===== config.mk =====
export PLATFORM = ihp-sg13g2
export DESIGN_NAME = instr_fetch
export DESIGN_NICKNAME = d
export VERILOG_FILES = /design/src/rtl/instr_fetch_pkg.sv /design/src/rtl/instr_fetch_buffer.sv /design/src/rtl/instr_fetch.sv
export SDC_FILE = /design/constraint.sdc
export NUM_CORES = 1
export LEC_CHECK = 0
export ABC_AREA = 0
export BUFFER_PORTS_ARGS = -buffer_cell sg13g2_buf_2
export CORE_ASPECT_RATIO = 1.4
export CORE_MARGIN = 22
export CORE_UTILIZATION = 61
export CTS_CLUSTER_DIAMETER = 60
export DETAILED_ROUTE_END_ITERATION = 12
export GPL_ROUTABILITY_DRIVEN = 0
export PLACE_DENSITY_LB_ADDON = 0.05
export REMOVE_ABC_BUFFERS = 1
export SYNTH_ARGS = -nofsm -noshare
export SYNTH_HDL_FRONTEND = slang
export SYNTH_HIERARCHICAL = 1
export SYNTH_SLANG_ARGS = --single-unit
export TNS_END_PERCENT = 30

===== constraint.sdc =====
create_clock -name clk -period 3.4 [get_ports clk]
set_clock_uncertainty 0.05 [all_clocks]
set_input_delay 0.34 -clock clk [delete_from_list [all_inputs] [get_ports clk]]
set_output_delay 0.34 -clock clk [all_outputs]
set_load 0.02 [all_outputs]

===== src/rtl/instr_fetch_pkg.sv =====
// Shared types for the instruction-fetch front end: fetch entries, fetch FSM
// states and the reset PC default.
package instr_fetch_pkg;

    localparam int unsigned XLEN = 32;
    localparam logic [XLEN-1:0] RESET_PC_DEFAULT = 32'h0000_0000;

    typedef struct packed {
        logic [31:0] pc;
        logic [31:0] instr;
    } fetch_entry_t;

    typedef enum logic {
        RUN   = 1'b0,
        DRAIN = 1'b1
    } fetch_state_e;

    // Clear the byte offset of a redirect target.
    function automatic logic [XLEN-1:0] word_align(input logic [XLEN-1:0] addr);
        return addr & ~XLEN'(3);
    endfunction

endpackage


===== src/rtl/instr_fetch_buffer.sv =====
// Small synchronous FIFO of fetch entries with a synchronous clear; used for
// the prefetch buffer and for the per-transaction PC queue.
module instr_fetch_buffer
    import instr_fetch_pkg::*;
#(
    parameter int unsigned DEPTH = 2,
    localparam int unsigned PTR_W = $clog2(DEPTH),
    localparam int unsigned CNT_W = $clog2(DEPTH) + 1
) (
    input  logic               clk,
    input  logic               rst,
    input  logic               clear,
    input  logic               push,
    input  logic               pop,
    input  fetch_entry_t       wdata,
    output fetch_entry_t       rdata,
    output logic [CNT_W-1:0]   count
);

    fetch_entry_t     mem_q [DEPTH];
    logic [PTR_W-1:0] wr_ptr_q;
    logic [PTR_W-1:0] rd_ptr_q;
    logic [CNT_W-1:0] count_q;

    // Pointers wrap naturally because DEPTH is a power of two.
    always_ff @(posedge clk or posedge rst) begin
        if (rst) begin
            wr_ptr_q <= '0;
            rd_ptr_q <= '0;
            count_q  <= '0;
            for (int unsigned i = 0; i < DEPTH; i++) begin
                mem_q[PTR_W'(i)] <= '0;
            end
        end else if (clear) begin
            wr_ptr_q <= '0;
            rd_ptr_q <= '0;
            count_q  <= '0;
        end else begin
            if (push) begin
                mem_q[wr_ptr_q] <= wdata;
                wr_ptr_q        <= wr_ptr_q + PTR_W'(1);
            end
            if (pop) begin
                rd_ptr_q <= rd_ptr_q + PTR_W'(1);
            end
            count_q <= count_q + CNT_W'(push) - CNT_W'(pop);
        end
    end

    assign rdata = mem_q[rd_ptr_q];
    assign count = count_q;

endmodule


===== src/rtl/instr_fetch.sv =====
// RV32 PC generation and instruction fetch: issues word reads on the ibus,
// buffers returned words and hands {pc, instr} to decode, squashing on flush.
module instr_fetch
    import instr_fetch_pkg::*;
#(
    parameter logic [31:0] RESET_PC  = RESET_PC_DEFAULT,
    parameter int unsigned BUF_DEPTH = 2
) (
    input  logic        clk,
    input  logic        rst,
    input  logic        jump,
    input  logic [31:0] jump_addr,
    input  logic        flush,
    input  logic        stall_n,
    output logic        ibus_req,
    output logic [31:0] ibus_addr,
    input  logic        ibus_gnt,
    input  logic        ibus_rvalid,
    input  logic [31:0] ibus_rdata,
    output logic        instr_valid,
    output logic [31:0] instr,
    output logic [31:0] instr_pc,
    output logic        fetch_busy
);

    localparam int unsigned CNT_W = $clog2(BUF_DEPTH) + 1;
    localparam logic [CNT_W:0]   DEPTH_EXT = (CNT_W + 1)'(BUF_DEPTH);
    localparam logic [CNT_W-1:0] DEPTH_CNT = CNT_W'(BUF_DEPTH);

    fetch_state_e     state_q;
    fetch_state_e     state_n;
    logic [31:0]      fetch_pc_q;
    logic [31:0]      fetch_pc_n;
    logic [31:0]      deliver_pc_q;
    logic [31:0]      deliver_pc_n;
    logic [31:0]      redir_pc_q;
    logic [31:0]      redir_pc_n;
    logic [31:0]      target_c;
    logic             stale_q;
    logic             stale_n;
    logic [CNT_W-1:0] out_q;
    logic [CNT_W-1:0] out_n;
    logic [CNT_W-1:0] disc_q;
    logic [CNT_W-1:0] disc_n;
    logic [CNT_W-1:0] live_n;
    logic [CNT_W-1:0] fifo_cnt_n;
    logic [CNT_W-1:0] fifo_count;
    logic [CNT_W-1:0] pcq_count;
    logic             req_n;
    logic             busy_n;
    logic             flush_c;
    logic             gnt_c;
    logic             consume_c;
    logic             accept_c;
    logic             drop_c;
    logic             pcq_push_c;
    fetch_entry_t     fifo_wdata;
    fetch_entry_t     fifo_head;
    fetch_entry_t     pcq_wdata;
    fetch_entry_t     pcq_head;
    logic [31:0]      unused_pcq_instr;

    // A jump is always a redirect, so it squashes even if flush is missing.
    assign flush_c    = flush | jump;
    assign gnt_c      = ibus_req & ibus_gnt;
    assign consume_c  = instr_valid & stall_n & ~flush_c;
    assign pcq_push_c = gnt_c & ~stale_q & ~flush_c;

    assign pcq_wdata        = '{pc: fetch_pc_q, instr: '0};
    assign fifo_wdata       = '{pc: pcq_head.pc, instr: ibus_rdata};
    assign unused_pcq_instr = pcq_head.instr;

    // PC of every live in-flight transaction, in issue order.
    instr_fetch_buffer #(
        .DEPTH (BUF_DEPTH)
    ) u_pc_queue (
        .clk   (clk),
        .rst   (rst),
        .clear (flush_c),
        .push  (pcq_push_c),
        .pop   (accept_c),
        .wdata (pcq_wdata),
        .rdata (pcq_head),
        .count (pcq_count)
    );

    instr_fetch_buffer #(
        .DEPTH (BUF_DEPTH)
    ) u_prefetch_fifo (
        .clk   (clk),
        .rst   (rst),
        .clear (flush_c),
        .push  (accept_c),
        .pop   (consume_c),
        .wdata (fifo_wdata),
        .rdata (fifo_head),
        .count (fifo_count)
    );

    assign instr_valid = (fifo_count != '0);
    assign instr       = fifo_head.instr;
    assign instr_pc    = fifo_head.pc;
    assign ibus_addr   = fetch_pc_q;

    always_ff @(posedge clk or posedge rst) begin
        if (rst) begin
            state_q <= RUN;
        end else begin
            state_q <= state_n;
        end
    end

    // Stay in DRAIN while any old-path response, granted or still pending, is owed.
    always_comb begin
        state_n = state_q;
        case (state_q)
            RUN:     if (flush_c && ((disc_n != '0) || stale_n)) state_n = DRAIN;
            DRAIN:   if ((disc_n == '0) && !stale_n) state_n = RUN;
            default: state_n = RUN;
        endcase
    end

    always_comb begin
        accept_c = 1'b0;
        drop_c   = 1'b0;
        case (state_q)
            RUN: begin
                accept_c = ibus_rvalid && !flush_c && (pcq_count != '0);
            end
            DRAIN: begin
                drop_c   = ibus_rvalid && !flush_c && (disc_q != '0);
                accept_c = ibus_rvalid && !flush_c && (disc_q == '0) && (pcq_count != '0);
            end
            default: begin
                accept_c = 1'b0;
            end
        endcase
    end

    // Next-state datapath; a flush turns every outstanding transaction into a discard.
    always_comb begin
        target_c     = jump ? word_align(jump_addr) : deliver_pc_q;
        out_n        = out_q + CNT_W'(gnt_c) - CNT_W'(ibus_rvalid);
        fetch_pc_n   = fetch_pc_q;
        deliver_pc_n = deliver_pc_q;
        redir_pc_n   = redir_pc_q;
        stale_n      = stale_q;
        disc_n       = disc_q;
        fifo_cnt_n   = fifo_count + CNT_W'(accept_c) - CNT_W'(consume_c);
        if (flush_c) begin
            disc_n       = out_n;
            stale_n      = ibus_req && !ibus_gnt;
            redir_pc_n   = target_c;
            deliver_pc_n = target_c;
            fifo_cnt_n   = '0;
            if (!stale_n) begin
                fetch_pc_n = target_c;
            end
        end else begin
            disc_n = disc_q + CNT_W'(gnt_c && stale_q) - CNT_W'(drop_c);
            if (gnt_c) begin
                stale_n    = 1'b0;
                fetch_pc_n = stale_q ? redir_pc_q : fetch_pc_q + 32'd4;
            end
            if (consume_c) begin
                deliver_pc_n = instr_pc + 32'd4;
            end
        end
        live_n = out_n - disc_n;
        // A raised request is held until granted; otherwise issue only with a free slot.
        req_n  = (ibus_req && !ibus_gnt)
              || ((({1'b0, fifo_cnt_n} + {1'b0, live_n}) < DEPTH_EXT) && (out_n < DEPTH_CNT));
        busy_n = (out_n != '0) || (disc_n != '0) || stale_n;
    end

    always_ff @(posedge clk or posedge rst) begin
        if (rst) begin
            fetch_pc_q   <= RESET_PC;
            deliver_pc_q <= RESET_PC;
            redir_pc_q   <= RESET_PC;
            stale_q      <= 1'b0;
            out_q        <= '0;
            disc_q       <= '0;
            ibus_req     <= 1'b0;
            fetch_busy   <= 1'b0;
        end else begin
            fetch_pc_q   <= fetch_pc_n;
            deliver_pc_q <= deliver_pc_n;
            redir_pc_q   <= redir_pc_n;
            stale_q      <= stale_n;
            out_q        <= out_n;
            disc_q       <= disc_n;
            ibus_req     <= req_n;
            fetch_busy   <= busy_n;
        end
    end

    a_jump_with_flush: assert property (@(posedge clk) disable iff (rst) jump |-> flush)
        else $error("instr_fetch: jump asserted without flush");

endmodule


# Word-level counts from Yosys, hierarchy flattened

Index checks and enable logic that the tools add are counted.
W data, S select, Z words.

Register bits: 368
Input bits: 71
Output and inout bits: 99
Word-level logic and storage cells: 131

Add/subtract/negate cells: 16
Order comparisons: 8
Equal/unequal tests: 1
Mux-type cells: 37
Bitwise logic cells: 13
Reductions and logical operators: 33

Operator list:

| operator                | number |
|---|---|
| $mux W64                | 8 |
| $bwmux W128             | 2 |
| $mux W32                | 7 |
| $demux W64 S1           | 2 |
| $add A32 B3 Y32 const B | 2 |
| $reduce_bool A2 Y1      | 9 |
| $mux W1                 | 13 |
| $logic_and A1 B1 Y1     | 12 |
| $add A2 B1 Y2           | 4 |
| $ge A2 B2 Y1 const B    | 4 |
| $not A1 Y2              | 4 |
| $sub A2 B1 Y2           | 4 |
| $mux W2                 | 3 |
| $reduce_and A2 Y1       | 3 |
| $and A1 B1 Y1           | 5 |
| $add A1 B1 Y1 const B   | 4 |
| $logic_not A2 Y1        | 2 |
| $logic_or A1 B1 Y1      | 4 |
| $lt A2 B1 Y1 const B    | 2 |
| $pmux W1 S2             | 2 |
| $add A2 B2 Y3           | 1 |
| $logic_not A1 Y1        | 3 |
| $lt A3 B2 Y1 const B    | 1 |
| $not A1 Y1              | 3 |
| 4 further kinds         | 4 |

# Logic depth before layout (Yosys ltp)

Gate-level depths: netlist of the first run.

Depth after elaboration: 13
Depth in mapped cells: 13
Gate-level depth less buffers: 8

# Modules after synthesis

Netlist of the first run, hierarchy kept.

By module, submodules not included:

| module                               | instances | cells each | area an instance (µm²) |
|---|---|---|---|
| instr_fetch                          | 1         | 812        | 11805.8 |
| instr_fetch_buffer (u_pc_queue)      | 1         | 364        | 10862.8 |
| instr_fetch_buffer (u_prefetch_fifo) | 1         | 363        | 10699.5 |

# Least setup slack after synthesis of the first run

OpenSTA, ideal clock, no wires.

Path type: reg-to-reg
From: register u_prefetch_fifo.rd_ptr_q
To: register deliver_pc_q[29]
Arrival time: 1.717 ns
Setup slack: 1.495 ns
Stages on the path, launching flop included: 13
Period minus slack after synthesis: 1.905 ns
Path through: dfrbpq_1 -> buf_2 -> buf_2 -> mux2_1 -> buf_8 -> and4_1 -> buf_8 -> nand3_1 -> buf_4 -> nor4_2 -> nand3_1 -> xor2_1 -> a221oi_1

Longest elaborated chain between the ends: 7

Ends and longest elaborated chain:

| element                                      | line                     | RTL |
|---|---|---|
| from (decl)                                  | instr_fetch_buffer.sv:22 | `logic [PTR_W-1:0] rd_ptr_q;` |
| from (signal assigned)                       | instr_fetch_buffer.sv:44 | `rd_ptr_q <= rd_ptr_q + PTR_W'(1);` |
| $not A1 Y2 (implied by the code)             | instr_fetch_buffer.sv:50 | `assign rdata = mem_q[rd_ptr_q];` |
| $mux W64 (implied by the code) (3 in series) | instr_fetch_buffer.sv:50 |  |
| net instr_pc[2]                              | instr_fetch.sv:22        | `output logic [31:0] instr_pc,` |
| $add A32 B3 Y32                              | instr_fetch.sv:166       | `deliver_pc_n = instr_pc + 32'd4;` |
| $mux W32                                     | instr_fetch.sv:165       | `if (consume_c) begin` |
| $mux W32                                     | instr_fetch.sv:150       | `if (flush_c) begin` |
| to (signal assigned)                         | instr_fetch.sv:188       | `deliver_pc_q <= deliver_pc_n;` |
| to (decl)                                    | instr_fetch.sv:34        | `logic [31:0] deliver_pc_q;` |

The timed path passes the listed nets, and every way through them passes these cells. The select of a mux whose other input is x is not followed.
A chain may end at the register's enable or synchronous reset.

# Final worst setup path of the first run

From: register u_prefetch_fifo.rd_ptr_q
To: register deliver_pc_q[22]

Longest elaborated chain between the ends: 7

Ends and longest elaborated chain:

| element                                      | line |
|---|---|
| $not A1 Y2 (implied by the code)             | instr_fetch_buffer.sv:50 |
| $mux W64 (implied by the code) (3 in series) | instr_fetch_buffer.sv:50 |
| $add A32 B3 Y32                              | instr_fetch.sv:166 |
| $mux W32                                     | instr_fetch.sv:165 |
| $mux W32                                     | instr_fetch.sv:150 |

Every way passes these cells. The select of a mux whose other input is x is not followed.

==> results of run 1 <==
[worst reg2reg max path, stage by stage (launching register included)]
cell      delay, ps
dfrbpq_1        220
buf_1           220
buf_2           220
buf_1           260
mux2_1          230
and3_1          190
nand4_1         370
buf_1           230
nor4_1          160
xor2_1          170
o21ai_1          80
a21oi_1          90
[registers in the layout, indices dropped and copies added (netlist names), 2 cells and up]
| signal | flops |
|---|---|
| ibus_addr | 32 |
| u_prefetch_fifo/mem_q | 128 |
| u_prefetch_fifo/count | 2 |
| disc_q | 2 |
| redir_pc_q | 32 |
| u_pc_queue/mem_q | 64 |
| deliver_pc_q | 32 |
| out_q | 2 |
| u_pc_queue/count | 2 |
[stage by stage]
stage / hold WS, ps / cell area (µm²) / setup TNS (ps) / cells
after detailed placement: 241 / 29300 / 0 / 1599
final: 157 / 31400 / 0 / 1648
after floorplan: 215 / 26600 / -46290 / 1269
after global routing: 135 / 31400 / 0 / 1648
after global placement: 233 / 29300 / 0 / 1599
after CTS: 129 / 31400 / 0 / 1648
[final cells by class]
class | instances | area, µm² | share of cell area, %
repair buffers | 330 | 2720 | 8.68
multi-input cells | 918 | 11500 | 36.5
flip-flops and latches | 304 | 14900 | 47.5
clock buffers | 49 | 2030 | 6.46
inverters | 47 | 259 | 0.827
[how the worst max path moves through the flow]
stage / start / endpoint / slack, ps / depth (start not counted)
after global routing: u_prefetch_fifo/rd_ptr_q / deliver_pc_q[29] / 580 / 10
after floorplan: jump / u_prefetch_fifo/mem_q[0] / -560 / 4
after detailed placement: flush / u_pc_queue/mem_q[36] / 630 / 9
final: u_prefetch_fifo/rd_ptr_q / deliver_pc_q[22] / 790 / 11
after CTS: u_prefetch_fifo/rd_ptr_q / deliver_pc_q[29] / 760 / 10
after global placement: flush / u_pc_queue/mem_q[37] / 710 / 9
[metal layers]
metal	up-vias	wire (µm)	global-route usage [%]
Metal4	0	1820	0.451
Metal5	-	0	0
Metal1	5604	-	-
Metal3	276	24800	16.8
Metal2	5257	29100	26.7
[layout by cell type, fill, tap and decap left out, types with 3 or more instances in the layout]
cell type,instances
dfrbpq_1,304
mux2_1,298
buf_2,171
buf_1,158
o21ai_1,101
a21oi_1,96
nand2_1,77
nor2_1,75
inv_1,45
buf_16,40
nand3_1,33
xnor2_1,32
nor2b_1,26
xor2_1,23
nand2b_1,18
a21o_1,18
nand4_1,17
a22oi_1,16
a221oi_1,14
and2_1,13
or2_1,12
nor3_1,10
buf_8,10
and4_1,7
and3_1,7
nand3b_1,7
nor4_2,5
nor4_1,4
nor3_2,3
[report_power, final]
group | switching (mW) | internal [mW]
registers | 0.305 | 5.43
logic | 0.723 | 0.542
clock network | 1.02 | 1.90
==> out/summary.md, run 1 <==
Compared with the post-synthesis result, the final layout area differs by 11.0%. The tools report the endpoint with the worst hold slack as deliver_pc_q[5]. The critical path goes through buf_1 > buf_2 > buf_1 > mux2_1 > and3_1 > nand4_1 > buf_1 > nor4_1 > xor2_1 > o21ai_1 > a21oi_1. The total DRC errors in the routed layout was 0; the global routing usage summed across all routing layers was 10.7%. The smallest clock period supported by the final layout is computed as 2610 ps. In this run the register-to-register setup slack is 790 ps. After layout, the design draws a total of 9.92 mW. The final hold violation count is 0, and the final period utilization is 76.8%. The routed length per instance works out to 33.8 µm.

The worst setup path is captured at a register. Counting along the longest clock path gives a buffer depth of 3. Summed over all nets, the half-perimeter wirelength after detailed placement is 43.1 mm.

The number of antenna violations at the first check in global routing is 0. Fill cells in the final layout number 2056. For the count of cells resized by post-cts repair, the log shows 0. The floorplan step defined a die boundary enclosing 0.0675 mm².

The endpoint of the worst register-to-register path is deliver_pc_q[22]. Among all stages on the critical path, the largest delay is contributed by nand4_1. During synthesis, Yosys emitted a total of 5 warnings.

Setup violations remaining at the end of the flow were counted as 0. Counting every sink on the clock net gives 304. The data arrival time of the critical path came out at 2740 ps. Of the cells placed in the final design, the portion with a size suffix greater than 1 is 14.1%. The floorplan has 67 rows. Once routing completed, OpenROAD measured the worst setup slack at 787 ps. The flow ran to the end, and the final reports show no timing, DRC or antenna violations. Type of the worst min-delay path: primary input to register. In this design, the largest share of critical-path delay is due to buffers and inverters. Static timing analysis puts the maximum clock frequency at 383 MHz. The worst hold path begins at jump_addr[5].

Max-cap violations in this run came to 0. The floorplan step set the die height to 299 µm. The worst register-to-register path begins at u_prefetch_fifo/rd_ptr_q.

Along the worst hold path, the cell count comes to 3. The total area inside the core boundary comes to 0.0460 mm². The most numerous cell type found on the critical path is buf_1. The final core area utilization is 68.2%, and the global-route wire length before repair is 84.2 mm.

Dividing total power by cell area gives a power density of 316 mW/mm². The tools report the number of nets with antenna violations after routing as 0. Before antenna repair, the detailed router went through 5 iterations. The run gives 584 as the number of design-rule violations left by the first detailed-router iteration.

Buffers inserted during clock tree synthesis total 47. Wires add up to 55.7 mm. The setup fix buffers added after clock tree synthesis was 0.

In this run the worst path has a maximum fanout of 8. The slew at the pin closest to its max-slew limit is 694 ps. The effective utilization at floorplan is 61.5%, and the source-to-sink clock delay at the later pin of the worst-skew pair is 310 ps. The largest stage delay on the critical path was 370 ps; the sum of buffers and inverters on the critical path was 4. Input and output buffers added on the ports amount to 167.

CTS built an H-tree with a depth of 3. The setup path with the least slack is of type register to register. The floorplan step set the die width to 226 µm. The final layout contains 1719 nets. The hold buffer count at CTS was 0. The synthesized netlist occupies a cell area of 0.0283 mm². The logs give 0 for the number of max-fanout violations in the final report and 3530 ps for the required time at the worst-slack endpoint.

The ratio of routed vias to standard cells was 6.76. 0 antenna diodes ended up in the layout. Synthesis produced a netlist whose cell count is 1373. The number of cell instances on the worst register-to-register path was 11.

TritonCTS built the clock tree. Each instance of the synthesized netlist takes up on average 20.6 µm². Setup repair after global routing left no endpoint under its margin. The run gives 9 as the largest net degree at the start of global routing. The headroom to the max-slew limit was 72.3%; the number of global-route vias before repair was 11600.

Summed over all cells, the static leakage comes to 1130 nW. In this run the count of I/O pins placed on the die edge is 170. The kind of launch point of the worst setup path is a register. The overall via count from detail_route was 11100; the post-placement setup slack was 629 ps.

The design received a total of 0 well taps at floorplan. The worst-case IR drop observed on VDD is 4610 µV. The max-slew violation count is 0, and the register clock-pin slew on the reported worst setup and hold paths is 30 ps. Global routing finished with a remaining overflow of 0. The tree is rooted in a buf_8.
No activity file was read; power rests on OpenSTA's default activity.
==> inputs of run 2 (changes only) <==
- ABC_AREA: 0 -> 1
- CORE_UTILIZATION: 61 -> 55
- clock period: 3.4 -> 2.3 ns (I/O delays scaled with it)
==> run 2 against run 1 <==
  * The flow now finishes with violations (setup timing)
  * Routed wire length grew 1.0%
  * First-iteration DRC count rose by 11%
  * Largest power group unchanged
  * Non-clock buffer count increased by 129
  * Fmax grew 0.16%
  * Setup slack got worse by 1100 ps
  * Die area increased by 7.0%
  * Synthesized area shrank 2.2%
  * Cell area is 1.3% higher
  * Global-route usage fell by 0.44 points
==> out/summary.md, run 2 <==
The tools report the register-to-register path setup slack as -310 ps (-1100 ps). The tools report the max-capacitance violation count as 0 (unchanged). The post-route minimum period is 2610 ps (-4.07 ps).

The number of design-rule violations left by the first detailed-router iteration came out at 646 (+11%). The cell depth of the worst min-delay path was 3 (unchanged). The tools report the kind of end point of the critical path as a register.

TritonCTS built the clock tree. The flow ran to the end, but the final reports show violations. For the number of detailed-routing iterations run before antenna repair, the log shows 5 (unchanged). The setup TNS came out at -2660 ps (-2660 ps). The share of power burned in registers is 55.9% (-2.0 points). The switching power came out at 3.28 mW (+60%). From synthesis to final layout, the design area changed by 15.0%. The register clock-pin slew on the reported worst setup and hold paths is 30 ps (about the same). The largest stage delay on the critical path is 210 ps (-160 ps), and the Metal2 track demand over resource is 25.7% (-0.97 points). The footprint of the flip-flops and latches is 0.0149 mm² (about the same), and the routed length per instance is 27.7 µm (-18%).

Max-slew violation count: 0 (unchanged). The number of max-fanout violations in the final report is 0 (unchanged), and the count of synthesis-stage warnings from yosys is 5 (unchanged). The quantity of I/O buffers inserted on ports works out to 167 (unchanged). In the final layout, the registers with the most flip-flops are u_prefetch_fifo/mem_q x128, u_pc_queue/mem_q x64. The floorplan core area was 0.0493 mm² (+7.3%); the clock sink count was 304 (unchanged). The largest net degree at the start of global routing is 9 (unchanged).

The logs give 16 (+16) for the number of endpoints failing setup at the final stage and 2098 (+22%) for the number of nets in the finished design. The height of the die came out at 309 µm (+3.5%). The count of fill cells added during filler insertion was 2556 (+24%); the share of layout cells above drive strength 1 was 14.5% (+0.35 points). The critical path goes through mux2_1 > nand2_2 > nor3_2 > nand4_1 > buf_2 > nor3_2 > nand4_1 > buf_2 > nor3_2 > nand4_1 > buf_2 > nor3_2 > nand4_1 > nor3_2 > nand3_1 > buf_1 > nor3_2 > nand2_2 > buf_1 > nand3_1 > a22oi_1.

The leakage dissipation is 1280 nW (+13%), and the largest fanout on the critical path is 6 (-2). The highest achievable clock rate was 383 MHz (+0.16%). After global routing, the most crowded layer is Metal2. The area occupied by multi-input gates was 0.00990 mm² (-14%).

The type of the worst min-delay path is primary input to register. The checks that failed: setup timing. The register with the most flip-flops in the final layout is u_prefetch_fifo/mem_q. For the Metal3 layer usage reported by global route, the log shows 16.2% (-0.65 points).

The tools report the TritonCTS buffer count as 48 (+2.1%). The cell repeated most along the worst path is nor3_2. For the maximum resistive drop on vdd, the log shows 14700 µV (+220%).

The area of the die was 0.0722 mm² (+7.0%); the Metal4 global-route usage was 0.288% (-0.16 points). The tools report the post-detailed-placement half-perimeter wirelength as 43.4 mm (+0.79%). The slew at the pin closest to its max-slew limit is 576 ps (-119 ps). The number of placed I/O pins was 170 (unchanged); the maximum number of buffers from clock root to sink was 3 (unchanged).

The number of antenna violations at the first check in global routing was 0 (unchanged). The global-route wire length before repair is 86.3 mm (+2.4%). For the number of antenna cells inserted, the log shows 0 (unchanged). The largest individual stage delay along the critical path comes from the cell dfrbpq_2.

The tools report the final hold violation count as 0 (unchanged). The logs give 1623 (+18%) for the synthesized netlist cell count and 10.3% (-0.44 points) for the global routing usage summed across all routing layers. The number of placed instances, taps included was 1945 (+22%); the power density over cell area was 475 mW/mm² (+50%). The start-to-end type of the worst setup path was register to register. The run gives 310 ps (about the same) as the source-to-sink clock delay at the later pin of the worst-skew pair. The tree is rooted in a buf_8. The average instance area after synthesis is 17.0 µm² (-17%), and the total DRC errors in the routed layout is 0 (unchanged). The internal power component is 11.8 mW (+50%), and the number of nets with antenna violations after routing is 0 (unchanged). The run gives 12300 (+10%) as the overall via count from detail_route. The number of H-tree levels is 3 (unchanged).

The number of global-route vias before repair was 12500 (+7.7%); the combinational fraction of design power was 14.9% (+2.2 points). The data arrival time of the critical path was 2740 ps (about the same). For the final standard cell count with taps included and fillers excluded, the log shows 2029 (+23%). For hold timing, the worst endpoint is u_prefetch_fifo/mem_q[81]. For the netlist area before placement, the log shows 0.0276 mm² (-2.2%). The library cells used most frequently in the layout, excluding fill and tap cells, are 303 x dfrbpq_1, 262 x buf_1, 233 x o21ai_1. The run gives 0 (unchanged) as the total number of tap cells.

The hold path startpoint was ibus_rdata[17]. The logs give 69 (+3.0%) for the placement row count and 56.2 mm (+1.0%) for the total wire length. Kind of launch point of the worst setup path: a register. The ratio of routed vias to standard cells came out at 6.04 (-11%).

Setup repair after global routing could not meet its margin everywhere. The effective utilization at floorplan was 56.0% (-5.5 points); the final period utilization was 113% (+37 points). The headroom to the max-slew limit came out at 77.0% (+4.7 points).

The commonest non-fill, non-tap cell in the layout is dfrbpq_1. The floorplan die width came out at 233 µm (+3.3%). The required time at the worst-slack endpoint was 2430 ps (-1100 ps); the flip-flop count of the largest register after layout was 128 (unchanged).

The logs give 64.4% (-3.9 points) for the final core area utilization and -309 ps (-1100 ps) for the final worst-path setup slack. The relative contribution of the clock network to total power is 29.3% (about the same). The startpoint identified for the worst register-to-register timing path is u_prefetch_fifo/rd_ptr_q. The aggregate global routing overflow was 0 (unchanged). The switching share of power was 21.8% (+1.1 points).

In this run the critical register-to-register path is captured at deliver_pc_q[30]. Number of cell instances on the worst register-to-register path: 21 (+10).
[run 2: cell types whose count changed in the layout (fill, tap and decap cells not counted), moves of 16 or more]
cell / delta
buf_2: +21
o21ai_1: +132
xnor2_1: -20
xor2_1: -19
a22oi_1: +35
buf_1: +104
mux2_1: -199
nand2_1: +154
inv_1: +157
nand2_2: +16
[run 2: what timing repair did]
item                       4_1_cts  5_1_grt
resized for setup               11       10
hold endpoints to repair         1        0
hold buffers                     1        0
setup buffers                   44        8
pin swaps                        8       14
setup endpoints to repair       17       31
[run 2: worst max-delay path: cells and delay by family, from the launching register on]
| family | cells | cell delay [ps] |
|---|---|---|
| AND/OR/NAND/NOR | 14 | 1490 |
| buffers and inverters | 5 | 500 |
| flip-flops | 1 | 210 |
| multiplexers | 1 | 160 |
| AO/OA/AOI/OAI | 1 | 70 |
[run 2: how the worst max path moves through the flow]
| stage | start | to | cells after the start |
|---|---|---|---|
| 3_3_place_gp | u_prefetch_fifo/rd_ptr_q | deliver_pc_q[30] | 19 |
| 6_report | u_prefetch_fifo/rd_ptr_q | deliver_pc_q[30] | 21 |
| 3_5_place_dp | u_prefetch_fifo/rd_ptr_q | deliver_pc_q[30] | 19 |
| 4_1_cts | u_prefetch_fifo/rd_ptr_q | deliver_pc_q[31] | 19 |
| 5_1_grt | u_prefetch_fifo/rd_ptr_q | deliver_pc_q[30] | 21 |
| 2_1_floorplan | jump | u_prefetch_fifo/mem_q[100] | 5 |
[run 2: power by group through the flow]
stage | combinational (mW) | clock [mW] | sequential [mW]
finish | 2.24 | 4.42 | 8.43
global route | 2.50 | 4.63 | 8.50
CTS | 2.26 | 4.44 | 8.44
detailed placement | 2.24 | 0 | 8.50
global placement | 2.20 | 0 | 8.48
floorplan | 1.24 | 0 | 8.57
[run 2: cell type report]
cell class / count / area share, %
Clock inverter: 2 / 0.0343
Multi-Input combinational cell: 1007 / 31.2
Sequential cell: 304 / 46.9
Inverter: 207 / 3.62
Timing Repair Buffer: 459 / 11.7
Clock buffer: 50 / 6.52
[run 2: layer usage]
layer	wire length, µm	vias to the layer above	share of wire (%)
Metal1	-	6381	-
Metal5	0	-	0
Metal2	29500	5633	53
Metal3	25200	244	45
Metal4	1480	0	2.6
[run 2: per-stage QoR]
| stage | hold WS [ps] | instance area [µm²] | setup slack (ps) | total power [mW] |
|---|---|---|---|---|
| floorplan | 218 | 25900 | -3900 | 9.81 |
| global placement | 227 | 29400 | -247 | 10.7 |
| detailed placement | 231 | 29400 | -333 | 10.7 |
| CTS | 31.0 | 31800 | -315 | 15.1 |
| global route | 26.9 | 31800 | -529 | 15.6 |
| finish | 58.1 | 31800 | -309 | 15.1 |
==> inputs of run 3 (changes only) <==
- CORE_UTILIZATION: 55 -> 61
- clock period: 2.3 -> 3.15 ns (I/O delays scaled with it)
==> run 3 against run 2 <==
  * Global-route usage is 0.22 points higher
  * Sequential power down 27%
  * Sequential share of layout area rose by 1.3 points
  * Power down 28%
  * The run now ends clean
  * Core utilization rose by 4.7 points
  * Critical path type unchanged
  * Hold slack better by 77 ps
  * Cell count shrank 4.8%
  * Clock-buffer cell count unchanged
  * Routed wire length is 5.7% lower
  * Register-to-register slack better by 500 ps
  * Largest cell class unchanged
==> out/summary.md, run 3 (same netlist as run 2, synthesis figures left out) <==
The run finished with clean final reports. The ratio of routed vias to standard cells is 6.10 (+1.0%). The final core area utilization was 69.0% (+4.7 points); the number of design-rule violations left by the first detailed-router iteration was 564 (-13%).

In the layout the commonest cells are 304 x dfrbpq_1, 233 x nand2_1, 233 x o21ai_1. The root buffer selected by CTS was buf_8. For the headroom to the max-slew limit, the log shows 81.4% (+4.3 points). The largest fanout on the critical path works out to 7 (+1). The count of fill cells added during filler insertion is 2106 (-18%), and the number of antenna violations at the first check in global routing is 0 (unchanged). The run gives 0.0288 mm² (-2.0%) as the area after detailed placement. Setup repair after global routing could not meet its margin everywhere.

Power density over cell area: 354 mW/mm² (-26%). The run gives 170 (unchanged) as the number of placed I/O pins. The total number of tap cells is 0 (unchanged).

The category of cells accounting for the largest share of critical-path delay is simple AND/OR/NAND/NOR gates. The post-detailed-placement half-perimeter wirelength is 41.6 mm (-4.2%). Post-route minimum period: 2960 ps (+350 ps). The cell area after layout came out at 0.0309 mm² (-2.6%). The number of max-fanout violations in the final report was 0 (unchanged). The routed length per instance was 27.5 µm (-0.87%). The placement row count is 66 (-4.3%), and the share of layout cells above drive strength 1 is 13.6% (-0.92 points). The overall via count from detail_route was 11800 (-3.9%); the highest achievable clock rate was 338 MHz (-12%). The commonest non-fill, non-tap cell in the layout is dfrbpq_1. The max-capacitance violation count was 0 (unchanged).

The logs give 3090 ps (+350 ps) for the data arrival time of the critical path and 12300 (-1.6%) for the number of global-route vias before repair. The slowest stage of the critical path is the dfrbpq_1 cell. The layout overhead on the synthesized area works out to 11.9%. Register with the most flip-flops: u_prefetch_fifo/mem_q. The final worst-path setup slack is 191 ps (+500 ps), and the total DRC errors in the routed layout is 0 (unchanged).

The number of nets in the finished design was 1998 (-4.8%); the required time at the worst-slack endpoint was 3280 ps (+850 ps). Counting stages on the worst path, the most repeated cell is nor3_2. The run gives 16.4 ps (+349 ps) as the post-placement setup slack. The number of H-tree levels is 3 (unchanged), and the number of nets with antenna violations after routing is 0 (unchanged). The largest net degree at the start of global routing was 9 (unchanged); the clock sink count was 304 (unchanged). TritonCTS built the clock tree.

The largest registers in the layout are u_prefetch_fifo/mem_q x128, u_pc_queue/mem_q x64. The number of antenna cells inserted is 0 (unchanged), and the slew at the pin closest to its max-slew limit is 467 ps (-109 ps). The effective utilization at floorplan was 61.7% (+5.7 points); the area of the die was 0.0662 mm² (-8.2%).

Register clock-pin slew on the reported worst setup and hold paths: 30 ps (about the same). The max-slew violation count came out at 0 (unchanged). STA classifies the critical path endpoint as a register.

The final hold violation count is 0 (unchanged). The global routing usage summed across all routing layers was 10.5% (+0.22 points). For the source-to-sink clock delay at the later pin of the worst-skew pair, the log shows 310 ps (about the same). The tools report the floorplan core area as 0.0448 mm² (-9.2%).

The largest stage delay on the critical path was 280 ps (+70 ps). The aggregate global routing overflow was 0 (unchanged). The critical path goes through mux2_1 > nand2_2 > nor3_2 > nand4_1 > buf_4 > nor3_2 > nand4_1 > buf_2 > nor3_2 > nand4_1 > nor3_2 > nand4_1 > nor3_2 > nand3_1 > buf_4 > nor3_2 > nand2_2 > nand2_2 > nand3_1 > a21oi_2. The overall power after layout came out at 10.9 mW (-28%). The TritonCTS buffer count was 48 (unchanged); the floorplan die width was 224 µm (-4.1%). For the global-route wire length before repair, the log shows 82.7 mm (-4.2%). The height of the die is 296 µm (-4.3%). The maximum resistive drop on vdd is 10600 µV (-28%).

The quantity of I/O buffers inserted on ports is 167 (unchanged), and the total wire length is 53.1 mm (-5.7%). The tools report the number of placed instances, taps included as 1874 (-3.7%). For the number of detailed-routing iterations run before antenna repair, the log shows 4 (-1). In this run the worst hold path is classified as primary input to register. The final period utilization works out to 93.9% (-19 points). The sum of buffers and inverters on the critical path is 3 (-2).

The final standard cell count with taps included and fillers excluded was 1931 (-4.8%). The leakage dissipation was 1060 nW (-17%). The worst setup path is launched from a register. The maximum number of buffers from clock root to sink is 3 (unchanged). The flip-flop count of the largest register after layout is 128 (unchanged), and the number of endpoints failing setup at the final stage is 0 (-16). The critical path is of the register to register type.
## run 3: cell types whose count changed in the layout (fill, tap and decap cells not counted), sizes merged
cell,delta
buf,-99
dlygate4sd3,-1
inv,+2
## run 3: what timing repair did
item                                    in CTS  in global routing
gates resized for setup                      1                  1
hold endpoints to repair                     0                  0
endpoints found under the setup margin       1                 11
pin swaps                                    0                  3
hold buffers                                 0                  0
setup buffers                                0                  3
## run 3: worst reg2reg max path: stages (launching register included)
cell      delay [ps]
dfrbpq_1         280
mux2_1           230
nand2_2          100
nor3_2           120
nand4_1          140
buf_4            120
nor3_2           110
nand4_1          120
buf_2            120
nor3_2            90
nand4_1          230
nor3_2           180
nand4_1          220
nor3_2           150
nand3_1          120
buf_4            110
nor3_2            90
nand2_2           70
nand2_2           30
nand3_1           80
a21oi_2           70
## run 3: worst paths after layout
check / slack [ps] / cells after the start / to / startpoint
min in group asynchronous: 290 / 2 / u_pc_queue/mem_q[107] / rst
min: 140 / 2 / ibus_req / ibus_gnt
max reg2reg: 190 / 20 / deliver_pc_q[31] / u_prefetch_fifo/rd_ptr_q
max: 190 / 20 / deliver_pc_q[31] / u_prefetch_fifo/rd_ptr_q
min reg2reg: 230 / 2 / u_prefetch_fifo/mem_q[20] / u_prefetch_fifo/mem_q[20]
max in group asynchronous: 1940 / 5 / redir_pc_q[23] / rst
## run 3: stage by stage
step	hold WS (ps)	setup TNS (ps)
final	135	0
after global routing	110	-79.2
after CTS	112	0
after detailed placement	231	0
after global placement	227	0
after floorplan	218	-500360
## run 3: area by class of cell
class | count | area, µm² | share of cell area [%]
clock buffers | 50 | 2050 | 6.63
clock inverters | 4 | 23.6 | 0.0763
inverters | 207 | 1140 | 3.69
multi-input cells | 1007 | 9880 | 32.0
flip-flops and latches | 304 | 14900 | 48.2
repair buffers | 359 | 2930 | 9.49
## run 3: report_power, final
part	switching [mW]	internal, mW
clock	1.11	2.08
sequential	0.280	5.90
combinational	0.974	0.593
## run 3: per-layer routing
layer	routed length [µm]	vias up	global-route usage [%]	share of wire (%)
Metal1	-	6162	-	-
Metal2	28000	5412	26.1	53
Metal3	23600	208	16.7	44
Metal4	1440	2	0.296	2.7
Metal5	30	-	0	0.057
